**config.mk**
```make
export PLATFORM = ihp-sg13g2
export DESIGN_NAME = poly_fire_sched
export DESIGN_NICKNAME = d
export VERILOG_FILES = /design/src/rtl/poly_fire_sched_pkg.sv /design/src/rtl/poly_cmd_decode.sv /design/src/rtl/poly_fire_sched.sv
export SDC_FILE = /design/constraint.sdc
export NUM_CORES = 1
export LEC_CHECK = 0
export BUFFER_PORTS_ARGS = -buffer_cell sg13g2_buf_2
export CORE_MARGIN = 30
export CORE_UTILIZATION = 30
export CTS_CLUSTER_SIZE = 5
export DETAILED_ROUTE_END_ITERATION = 12
export GPL_ROUTABILITY_DRIVEN = 1
export PLACE_DENSITY = 0.62
export SETUP_SLACK_MARGIN = 0.4
export SLEW_MARGIN = 20
export SYNTH_ARGS = -nofsm -noshare
export SYNTH_HDL_FRONTEND = slang
export SYNTH_SLANG_ARGS = --single-unit
```
**constraint.sdc**
```tcl
create_clock -name clk -period 3.91 [get_ports clk]
set_input_delay 0.391 -clock clk [delete_from_list [all_inputs] [get_ports clk]]
set_output_delay 0.391 -clock clk [all_outputs]
set_load 0.1 [all_outputs]
```
**src/rtl/poly_fire_sched_pkg.sv**
```systemverilog
// Shared definitions for the polynomial-evaluation actor firing scheduler:
// opcode encodings, command-word field positions, scheduler states and a
// ceiling-log2 helper used to size the population and count ports.
package poly_fire_sched_pkg;

  typedef enum logic [1:0] {
    OP_STORE = 2'd0,
    OP_EVAL  = 2'd1,
    OP_RST   = 2'd2,
    OP_BAD   = 2'd3
  } op_t;

  // Command word layout: [1:0] opcode, [15:8] STORE token count minus one.
  localparam int unsigned CMD_OP_LSB = 0;
  localparam int unsigned CMD_OP_MSB = 1;
  localparam int unsigned CMD_N_LSB  = 8;
  localparam int unsigned CMD_N_MSB  = 15;

  typedef enum logic [3:0] {
    S_IDLE,
    S_CMD_REQ,
    S_CMD_WAIT,
    S_DECODE,
    S_DATA_CHK,
    S_DATA_REQ,
    S_DATA_WAIT,
    S_SPACE_CHK,
    S_EXEC,
    S_EXEC_WAIT
  } state_t;

  // Ceiling log2; log2(1024) = 10, log2(16) = 4.
  function automatic int unsigned log2(input int unsigned v);
    int unsigned r;
    r = 0;
    for (int unsigned i = 0; i < 32; i++) begin
      if ((64'd1 << i) < 64'(v)) r = i + 1;
    end
    return r;
  endfunction

endpackage

```
**src/rtl/poly_cmd_decode.sv**
```systemverilog
// Combinational command decoder, shared with the datapath.
// Ports:
//   cmd_word  in   command token
//   op        out  decoded opcode (OP_BAD for illegal opcode or oversized STORE)
//   n         out  data tokens required by the command (0 when in error)
//   err       out  command is illegal
module poly_cmd_decode
  import poly_fire_sched_pkg::*;
#(
  parameter int unsigned word_size = 16,
  parameter int unsigned max_data  = 16
) (
  input  logic [word_size-1:0]     cmd_word,
  output op_t                      op,
  output logic [log2(max_data):0]  n,
  output logic                     err
);

  localparam int unsigned CW   = log2(max_data) + 1;
  localparam int unsigned NF_W = CMD_N_MSB - CMD_N_LSB + 2;

  logic [NF_W-1:0] n_full;
  op_t             raw_op;
  logic            unused_bits;

  assign unused_bits = ^cmd_word[CMD_N_LSB-1:CMD_OP_MSB+1];

  always_comb begin
    raw_op = op_t'(cmd_word[CMD_OP_MSB:CMD_OP_LSB]);
    // One extra bit so a field of all ones (256 tokens) does not wrap to 0.
    n_full = NF_W'(cmd_word[CMD_N_MSB:CMD_N_LSB]) + NF_W'(1);
    op     = raw_op;
    n      = '0;
    err    = 1'b0;
    case (raw_op)
      OP_STORE: begin
        if (32'(n_full) > max_data) begin
          err = 1'b1;
          op  = OP_BAD;
        end else begin
          n = CW'(n_full);
        end
      end
      OP_EVAL: n = CW'(1);
      OP_RST:  n = '0;
      default: err = 1'b1;
    endcase
  end

endmodule

```
**src/rtl/poly_fire_sched.sv**
```systemverilog
// Firing scheduler for the polynomial-evaluation actor. Moves one command
// token, decodes it, moves the required data tokens one at a time, checks
// output space and then issues a single execute request to the datapath.
// Ports:
//   clk, rst              clock, synchronous active-high reset
//   *_population/space    FIFO occupancy / free-space inputs (PW bits)
//   cmd_word              command token, valid with cmd_move_done
//   cmd/data_move_done    mem_controller move-complete pulses
//   exec_done             datapath firing-complete pulse
//   cmd/data_move_start   single-token move requests (pulses)
//   exec_start, ram_clr   firing start, RAM address clear on RST (pulses)
//   exec_op, exec_count   decoded opcode and loaded token count
//   busy, cmd_error       scheduler active, illegal command seen
module poly_fire_sched
  import poly_fire_sched_pkg::*;
#(
  parameter int unsigned word_size   = 16,
  parameter int unsigned buffer_size = 1024,
  parameter int unsigned max_data    = 16
) (
  input  logic                        clk,
  input  logic                        rst,
  input  logic [log2(buffer_size):0]  command_population,
  input  logic [log2(buffer_size):0]  data_population,
  input  logic [log2(buffer_size):0]  result_free_space,
  input  logic [log2(buffer_size):0]  status_free_space,
  input  logic [word_size-1:0]        cmd_word,
  input  logic                        cmd_move_done,
  input  logic                        data_move_done,
  input  logic                        exec_done,
  output logic                        cmd_move_start,
  output logic                        data_move_start,
  output logic                        exec_start,
  output logic [1:0]                  exec_op,
  output logic [log2(max_data):0]     exec_count,
  output logic                        ram_clr,
  output logic                        busy,
  output logic                        cmd_error
);

  localparam int unsigned CW = log2(max_data) + 1;

  state_t               state, state_n;
  logic [word_size-1:0] cmd_q, cmd_q_n;
  logic [CW-1:0]        n_q, n_n;
  logic [CW-1:0]        loaded, loaded_n, loaded_inc;
  logic [CW-1:0]        count_n;
  op_t                  op_n;
  logic                 err_n;

  op_t                  dec_op;
  logic [CW-1:0]        dec_n;
  logic                 dec_err;

  poly_cmd_decode #(
    .word_size (word_size),
    .max_data  (max_data)
  ) u_decode (
    .cmd_word (cmd_q),
    .op       (dec_op),
    .n        (dec_n),
    .err      (dec_err)
  );

  assign loaded_inc = loaded + CW'(1);

  always_comb begin
    state_n  = state;
    cmd_q_n  = cmd_q;
    op_n     = op_t'(exec_op);
    n_n      = n_q;
    err_n    = cmd_error;
    loaded_n = loaded;
    count_n  = exec_count;
    case (state)
      S_IDLE:     if (command_population != '0) state_n = S_CMD_REQ;
      S_CMD_REQ:  state_n = S_CMD_WAIT;
      S_CMD_WAIT: begin
        if (cmd_move_done) begin
          cmd_q_n = cmd_word;
          state_n = S_DECODE;
        end
      end
      S_DECODE: begin
        op_n    = dec_op;
        n_n     = dec_n;
        err_n   = dec_err;
        state_n = (dec_n == '0) ? S_SPACE_CHK : S_DATA_CHK;
      end
      // All remaining tokens must already be present; starting a partial
      // load could leave the scheduler waiting on a producer that is itself
      // blocked behind this firing.
      S_DATA_CHK: begin
        if (32'(data_population) >= 32'(n_q - loaded)) state_n = S_DATA_REQ;
      end
      S_DATA_REQ: state_n = S_DATA_WAIT;
      S_DATA_WAIT: begin
        if (data_move_done) begin
          loaded_n = loaded_inc;
          state_n  = (loaded_inc == n_q) ? S_SPACE_CHK : S_DATA_REQ;
        end
      end
      S_SPACE_CHK: begin
        if (status_free_space != '0 &&
            (exec_op != OP_EVAL || result_free_space != '0)) begin
          count_n = loaded;
          state_n = S_EXEC;
        end
      end
      S_EXEC: state_n = S_EXEC_WAIT;
      S_EXEC_WAIT: begin
        if (exec_done) begin
          err_n    = 1'b0;
          loaded_n = '0;
          state_n  = S_IDLE;
        end
      end
      default: state_n = S_IDLE;
    endcase
  end

  // Pulse outputs are registered from the next state so each pulse is
  // asserted for exactly the cycle spent in its request state.
  always_ff @(posedge clk) begin
    if (rst) begin
      state           <= S_IDLE;
      cmd_q           <= '0;
      n_q             <= '0;
      loaded          <= '0;
      exec_op         <= '0;
      exec_count      <= '0;
      cmd_error       <= 1'b0;
      cmd_move_start  <= 1'b0;
      data_move_start <= 1'b0;
      exec_start      <= 1'b0;
      ram_clr         <= 1'b0;
      busy            <= 1'b0;
    end else begin
      state           <= state_n;
      cmd_q           <= cmd_q_n;
      n_q             <= n_n;
      loaded          <= loaded_n;
      exec_op         <= op_n;
      exec_count      <= count_n;
      cmd_error       <= err_n;
      cmd_move_start  <= (state_n == S_CMD_REQ);
      data_move_start <= (state_n == S_DATA_REQ);
      exec_start      <= (state_n == S_EXEC);
      ram_clr         <= (state_n == S_EXEC) && (op_n == OP_RST);
      busy            <= (state_n != S_IDLE);
    end
  end

endmodule
```
# Word level (Yosys, flattened, before mapping)
# Index checks and enable logic that the tools add are counted.
[op_classes]
addsub = 3
multipliers = 0
div_mod_pow = 0
n_lt_le_gt_ge = 2
n_eq_ne = 19
n_shift = 0
mux = 21
n_bitwise = 0
reduce_logical = 17
[op_table]
columns = ["op", "count"]
rows = [
  ["case mux 4 bit (10 select lines)", 1],
  ["nonzero test 11 bit", 3],
  ["greater-or-equal comparator 11 x 32 -> 1 bit", 1],
  ["two-way mux 4 bit", 6],
  ["equality test 4 x 3 -> 1 bit (second input constant)", 5],
  ["case mux 5 bit (2 select lines)", 2],
  ["two-way mux 5 bit", 3],
  ["equality test 4 bit (second input constant)", 3],
  ["two-way mux 2 bit", 5],
  ["adder 8 x 1 -> 9 bit (second input constant)", 1],
  ["> comparator 9 x 5 -> 1 bit (second input constant)", 1],
  ["equality test 4 x 1 -> 1 bit (second input constant)", 2],
  ["equality test 4 x 2 -> 1 bit (second input constant)", 2],
  ["AND reduction 2 bit", 3],
  ["subtractor 5 x 5 -> 6 bit", 1],
  ["adder 5 x 1 -> 5 bit (second input constant)", 1],
  ["equality test 5 bit", 1],
  ["logical NOT 5 bit", 1],
  ["equality test 2 bit (second input constant)", 2],
  ["logical NOT 4 bit", 1],
  ["inequality test 2 bit (second input constant)", 2],
  ["case mux 1 bit (2 select lines)", 2],
  ["nonzero test 2 bit", 2],
  ["nonzero test 4 bit", 1],
  ["8 further kinds", 10],
]
[word_totals]
ff_bits = 43
latchBits = 0
ram_bits = 0
romBits = 0
in_bits = 65
word_cells = 74
n_memories = 0

# Depth between registers and ports, before layout
# Gate-level depths: netlist of the first run.
[depth]
ltp_word = 9
depth_mapped = 10
ltp_nobuf = 8

# Hierarchy
# A second synthesis of the first run with hierarchy kept.
[hier_totals]
hier_cells = 298
area_unflattened_um2 = 4557.6
[by_module_without_submodules]
columns = ["mod", "instances", "cells_per_inst", "area_each_um2", "seq_area_each_um2"]
rows = [
  ["poly_fire_sched", 1, 279, 4352.6, 2106.5],
  ["poly_cmd_decode", 1, 19, 205.0, 0.0],
]

# Worst setup path after synthesis of the first run
# OpenSTA, ideal clock, no wires.
[synth_path]
kind = "input-to-reg"
startpoint = "input data_population[0]"
endpoint = "register state[0]"
setup_time_ns = 0.125
arrival_ns = 1.346
setup_slack_ns = 2.440
cell_stages = 7
cell_sequence = "nor2b_1 a22oi_1 a221oi_1 a221oi_1 or4_1 o21ai_1 nor2b_1"
[synth_via]
elab_chain_len = 3
[synth_lines]
columns = ["element", "line_no", "source"]
rows = [
  ["start, declared", "poly_fire_sched.sv:24", "input logic [log2(buffer_size):0] data_population,"],
  ["greater-or-equal comparator 11 x 32 -> 1 bit", "poly_fire_sched.sv:94", "if (32'(data_population) >= 32'(n_q - loaded)) state_n = S_DATA_REQ;"],
  ["two-way mux 4 bit", "poly_fire_sched.sv:94", ""],
  ["case mux 4 bit (10 select lines)", "poly_fire_sched.sv:75", "case (state)"],
  ["end signal, assigned", "poly_fire_sched.sv:139", "state <= state_n;"],
  ["end, declared", "poly_fire_sched.sv:43", "state_t state, state_n;"],
]
# Every way passes these cells.
# A chain may end at the register's enable or synchronous reset.

# Worst setup path in the final report of the first run
[layout_path]
startpoint = "register n_q[1]"
endpoint = "register state[0]"
[layout_via]
elab_chain_len = 4
[layout_lines]
columns = ["element", "line_no", "source"]
rows = [
  ["start, declared", "poly_fire_sched.sv:45", "logic [CW-1:0] n_q, n_n;"],
  ["start signal, assigned", "poly_fire_sched.sv:141", "n_q <= n_n;"],
  ["subtractor 5 x 5 -> 6 bit", "poly_fire_sched.sv:94", ""],
  ["greater-or-equal comparator 11 x 32 -> 1 bit", "poly_fire_sched.sv:94", ""],
  ["two-way mux 4 bit", "poly_fire_sched.sv:94", ""],
  ["case mux 4 bit (10 select lines)", "poly_fire_sched.sv:75", ""],
]
# Every way passes these cells.

==> results of run 1 <==
-- through the flow --
| step | hold slack, ps | std cells | setup WS [ps] |
|---|---|---|---|
| after detailed placement | 294 | 402 | 2190 |
| after global routing | 323 | 414 | 2250 |
| after floorplan | 293 | 330 | 2440 |
| after global placement | 290 | 402 | 2230 |
| after CTS | 306 | 414 | 2350 |
| final | 302 | 414 | 2340 |
-- layer usage --
metal	wire length, um	global-route usage, %
Metal4	71	0
Metal2	5800	10.6
Metal3	3990	6.33
Metal5	0	0
-- power breakdown --
group          total (mW)  internal (mW)  switching [mW]
Clock               0.177         0.0866          0.0902
Sequential          0.568          0.553          0.0148
Combinational       0.194         0.0717           0.122
-- Yosys cell counts, drive strengths merged --
cell type	number	area (um2)
mux2	5	92.5
nor3	10	90.7
nor2	35	254
a22oi	6	65.1
a21oi	34	314
dfrbpq	37	1810
inv	10	54.4
a221oi	6	87.1
and3	3	38.1
nand2b	12	109
buf	15	165
nand3b	1	12.7
nand3	12	109
nor2b	15	140
and2	4	36.3
o21ai	21	191
a21o	1	12.7
or4	3	43.5
xnor2	7	102
tiehi	1	7.26
nand2	24	174
nor4	12	142
nand4	3	32.7
xor2	7	102
or2	10	90.7
-- kinds of logic after synthesis --
logic type                count (synthesis)
xor gates and xnor gates                 14
buffers and inverters                    25
DFF                                      37
AOI/OAI and AO/OA                        68
other                                     1
muxes                                     5
and+or+nand+nor                         144
-- layout by cell type, fill, tap and decap left out --
cell / instances
nand4_1: 3
a22oi_1: 6
o21ai_1: 21
xnor2_1: 7
buf_4: 9
buf_2: 71
nor2_1: 35
nor4_1: 11
inv_1: 13
nor2b_1: 14
nor4_2: 1
mux2_2: 1
nand3b_1: 1
nand2b_1: 12
a21o_1: 1
a221oi_1: 6
nor2b_2: 1
buf_1: 16
xor2_1: 7
nor3_1: 10
nand3_1: 12
and3_1: 3
or4_1: 3
a21oi_2: 1
mux2_1: 4
a21oi_1: 33
dfrbpq_1: 37
tiehi: 37
or2_1: 10
and2_1: 4
nand2_1: 24
-- flip-flops by register name (all words and copies together) (netlist names) --
register,count
busy,1
cmd_error,1
cmd_move_start,1
cmd_q,10
data_move_start,1
exec_count,5
exec_op,2
exec_start,1
loaded,5
n_q,5
ram_clr,1
state,4
-- area by class of cell --
type / count / area (um2) / area share [%]
inverters: 10 / 54.4 / 1.03
clock inverters: 3 / 16.3 / 0.309
flip-flops and latches: 37 / 1810 / 34.3
tie cells: 37 / 269 / 5.09
repair buffers: 87 / 760 / 14.4
multi-input cells: 231 / 2240 / 42.4
clock buffers: 9 / 131 / 2.47
-- worst min-delay path by stage --
stage	from	endpoint	slack (ps)
after floorplan	cmd_q[14]	cmd_q[14]	290
after global placement	exec_count[2]	exec_count[2]	290
after detailed placement	exec_count[2]	exec_count[2]	290
after CTS	exec_count[2]	exec_count[2]	310
after global routing	cmd_word[9]	cmd_q[9]	320
final	exec_count[2]	exec_count[2]	300
-- worst max-delay path, cell delays in order (launching register included) --
cell and delay, ps:
dfrbpq_1 240, xnor2_1 160, a21oi_1 60, a221oi_1 350
nand2_1 130, a221oi_1 160, o21ai_1 90, o21ai_1 140
nor2b_1 120
==> key figures, run 1 <==
Outcome
  • Status: complete, no violations

Floorplan
  • Tap cell count: 0
  • # IOs: 78
  • Chip width: 179 um
  • Die ar.: 32200 um2
  • Core Region: 13900 um2
  • Row count: 31
  • Chip Height: 179 um
  • Starting Density: 30.7%

Setup path
  • Crit end category: flip-flop
  • Worst R2R Setup Slack: 2340 ps
  • Reg2reg start: n_q[1]
  • CP required: 4010 ps
  • Critical Path AT: 1670 ps
  • RR Endpoint: state[0]
  • Setup Crit Path Kind: reg2reg
  • End point of the critical path: state[0]
  • Crit path launch type: flip-flop
  • CP startpoint: n_q[1]
  • R2R cell count: 8
  • Largest fanout on the critical path: 6

Timing
  • Hold Vio Cnt, Final: 0
  • RSZ-0062 raised after global routing: false
  • Actual slew at the worst max-slew pin: 388 ps
  • Layout Skew: 4.14 ps
  • Final-report setup violation count: 0
  • Rel. slew slack: 84.5%
  • Fin crit share: 40.1%
  • Max-fanout violation count: 0
  • Max Freq: 637 MHz
  • Final setup TNS: 0 ps
  • Fin. max-slew vios: 0
  • Crit path time final: 1570 ps

Min path
  • Hold Crit Depth: 2
  • Worst Hold Class: reg2reg

Synthesis
  • Post-Synthesis Cells: 294
  • Netlist Area Pre-Place: 4280 um2
  • Post-Syn Area per Cell: 14.5 um2
  • Post-synthesis sequential area ratio: 42.4%
  • Post-synthesis xor/xnor area fraction: 4.75%
  • Synthesis warning total: 1
  • Post-synth cell types: 32
  • Flops & latches, synth: 37
  • Compound-Gate Fraction of Synth Area: 15.7%
  • Synthesized-area fraction occupied by and/or/nand/nor cells: 29.7%
  • Largest family of logic cells by synthesized area: simple AND/OR/NAND/NOR gates
  • Post-synthesis mux area share: 2.16%

Route
  • DR vias/cell: 5.38
  • First-iteration detailed-routing DRC count: 91
  • Drc violations: 0
  • Post-Route WL: 9860 um
  • Drt first pass iters: 4
  • Vias: 2229
  • Post-DR wirelength/cell: 23.8 um
  • Post-route ant nets: 0

Power
  • PwrDens: 178 nW/um2
  • Lkg Pwr: 556 nW
  • Total chip power: 0.939 mW
  • Peak supply drop: 1250 uV

Placed design
  • RePlAce Congestion: 0.555
  • Input/output buffers: 71
  • HPWL Detailed: 8340 um
  • Area post-placement: 5130 um2

Global route
  • Initial antenna violation count: 0
  • First-pass GRT wire length: 14600 um
  • Largest net degree at the start of global routing: 9
  • Gr ovfl total: 0
  • Vias in the first global route: 2335
  • Gr usage total: 4.11%

CTS
  • # hold bufs at CTS: 0
  • Clock slew at reported path FFs: 40 ps
  • Htree depth: 3
  • CTS Buffer Depth: 2
  • # Post-CTS Setup Buffers: 0
  • CTS tree: done
  • Post_cts resized: 0
  • Clk root buf: buf_4
  • CTS Buf Count: 9
  • Skew-Pair Late Insertion Delay: 230 ps
  • # clock sinks: 37

Layout
  • Fraction of layout cells with a size suffix above 1: 20.3%
  • Cell area after layout: 5280 um2
  • Fin nets: 478
  • Fin util: 37.9%
  • Diode count: 0
  • Area Overhead vs Synth: 23.5%
  • Filler Cell Count: 934

Flow run
  • Max Cap Viol: 0
Power figures use the tool's default switching activity.
==> inputs of run 2 (changes only) <==
- PLACE_DENSITY: 0.62 -> 0.63
- clock period: 3.91 -> 1.4 ns (I/O delays scaled with it)
==> run 2 against run 1 <==
The run now ends with negative setup slack unresolved. Hold slack worse by 230 ps. Sequential power rose to 2.8 times the previous value. Via count up 13%. Critical path type unchanged. Critical endpoint unchanged. Largest cell class unchanged.
==> key figures, run 2 (synthesis results as in run 1) <==
Timing
  • Max-fanout violation count: 0 (unchanged)
  • Fin. max-slew vios: 0 (unchanged)
  • Rel. slew slack: 89.5% (+4.9 points)
  • Actual slew at the worst max-slew pin: 264 ps (-124 ps)
  • Final-report setup violation count: 2 (+2)
  • Worst hold slack: 75.3 ps (-226 ps)
  • RSZ-0062 raised after global routing: true
  • Crit path time final: 1460 ps (-114 ps)
  • Fin crit share: 104% (+64 points)
  • Worst setup margin: -55.5 ps (-2400 ps)
  • Max Freq: 687 MHz (+7.8%)
  • Hold Vio Cnt, Final: 0 (unchanged)
  • Layout Skew: 4.52 ps (+0.378 ps)

Route
  • Drc violations: 0 (unchanged)
  • Vias: 2519 (+13%)
  • Post-DR wirelength/cell: 23.0 um (-3.2%)
  • Drt first pass iters: 4 (unchanged)
  • First-iteration detailed-routing DRC count: 91 (unchanged)
  • Post-Route WL: 11000 um (+12%)
  • DR vias/cell: 5.26 (-2.3%)
  • Post-route ant nets: 0 (unchanged)

Global route
  • Gr ovfl total: 0 (unchanged)
  • First-pass GRT wire length: 16300 um (+11%)
  • Initial antenna violation count: 0 (unchanged)
  • Vias in the first global route: 2568 (+10%)
  • Largest net degree at the start of global routing: 9 (unchanged)
  • Gr usage total: 4.53% (+0.42 points)

Layout
  • Area Overhead vs Synth: 43.7%
  • Fraction of layout cells with a size suffix above 1: 33.8% (+14 points)
  • Biggest register: cmd_q
  • Cell area after layout: 6150 um2 (+16%)
  • Diode count: 0 (unchanged)
  • Most frequent cells in the layout: buf_2 (86), buf_1 (58), tiehi (37)
  • Fin nets: 540 (+13%)
  • Most common cell after layout, fill and taps aside: buf_2
  • Max reg flops: 10 (unchanged)
  • Fin util: 44.1% (+6.2 points)

Placed design
  • Area post-placement: 5330 um2 (+3.9%)
  • Input/output buffers: 71 (unchanged)
  • HPWL Detailed: 8690 um (+4.2%)
  • RePlAce Congestion: 0.531 (-4.3%)

Setup path
  • Largest fanout on the critical path: 6 (unchanged)
  • Worst R2R Setup Slack: -60 ps (-2400 ps)
  • Crit path launch type: flip-flop
  • Critical Path AT: 1560 ps (-110 ps)
  • RR Endpoint: state[0]
  • CP startpoint: loaded[1]
  • Setup Crit Path Kind: reg2reg
  • R2R cell count: 10 (+2)
  • Reg2reg start: loaded[1]
  • End point of the critical path: state[0]
  • CP required: 1510 ps (-2500 ps)
  • Crit end category: flip-flop

Outcome
  • Violated checks: negative setup slack
  • Status: finished with violations

Power
  • Total chip power: 2.85 mW (+200%)
  • PwrDens: 464 nW/um2 (+160%)
  • Lkg Pwr: 510 nW (-8.2%)
  • Peak supply drop: 5070 uV (+310%)

CTS
  • Skew-Pair Late Insertion Delay: 230 ps (about the same)
  • # clock sinks: 37 (unchanged)
  • Htree depth: 3 (unchanged)
  • # hold bufs at CTS: 0 (unchanged)
  • CTS tree: done
  • Clock slew at reported path FFs: 40 ps (about the same)
  • CTS Buf Count: 9 (unchanged)
  • CTS Buffer Depth: 2 (unchanged)
  • Clk root buf: buf_4

Floorplan
  • # IOs: 78 (unchanged)
  • Chip width: 179 um (unchanged)
  • Starting Density: 30.7% (unchanged)
  • Row count: 31 (unchanged)
  • Chip Height: 179 um (unchanged)
  • Core Region: 13900 um2 (unchanged)
  • Tap cell count: 0 (unchanged)
  • Die ar.: 32200 um2 (unchanged)

Min path
  • Worst Hold Class: in2reg

Flow run
  • Max Cap Viol: 0 (unchanged)
[run 2: metal layers]
| layer | GRT usage (%) | share of wire, % | up-vias | routed length (um) |
|---|---|---|---|---|
| Metal2 | 12.5 | 61 | 1093 | 6790 |
| Metal3 | 6.33 | 37 | 45 | 4030 |
| Metal1 | - | - | 1381 | - |
| Metal5 | 0 | 0 | - | 0 |
| Metal4 | 0 | 2.0 | 0 | 216 |
[run 2: metrics by stage]
stage,cells,worst slack (ps),setup TNS (ps)
global placement,421,-6.07,-6.07
detailed placement,421,-39.3,-67.0
global route,479,-152,-534
floorplan,330,54.9,0
finish,479,-55.5,-103
CTS,467,-25.9,-44.6
[run 2: what timing repair did]
item                       CTS  global route
setup buffers               31            12
setup endpoints to repair   32            35
pin swaps                   26            25
gates resized for setup     30            39
hold endpoints to repair     0             0
[run 2: area by class of cell]
type	count	area [um2]
fillers	905	7800
clock inverters	3	16.3
tie cells	37	269
multi-input cells	231	2460
flip-flops and latches	37	1830
repair buffers	149	1370
inverters	10	54.4
clock buffers	12	152
[run 2: report_power, final]
group | switching, mW | internal (mW)
combinational | 0.407 | 0.320
sequential | 0.0473 | 1.55
clock | 0.261 | 0.266
total | 0.715 | 2.14
[run 2: worst max-delay path, stage by stage, from the launching register on]
cell and delay (ps):
dfrbpq_2 210, buf_1 90, xnor2_1 120, a21oi_1 60
a221oi_1 130, buf_2 140, buf_1 80, a221oi_1 70
or4_1 200, o21ai_1 120, nor2b_1 110
[run 2: worst min path at each step]
| stage | depth (start not counted) | from | slack, ps | endpoint |
|---|---|---|---|---|
| 4_1_cts | 3 | cmd_word[13] | 70 | cmd_q[13] |
| 6_report | 3 | cmd_word[15] | 80 | cmd_q[15] |
| 3_5_place_dp | 2 | exec_count[3] | 290 | exec_count[3] |
| 2_1_floorplan | 2 | cmd_word[10] | 250 | cmd_q[10] |
| 5_1_grt | 3 | cmd_word[15] | 50 | cmd_q[15] |
| 3_3_place_gp | 2 | exec_count[2] | 280 | exec_count[2] |
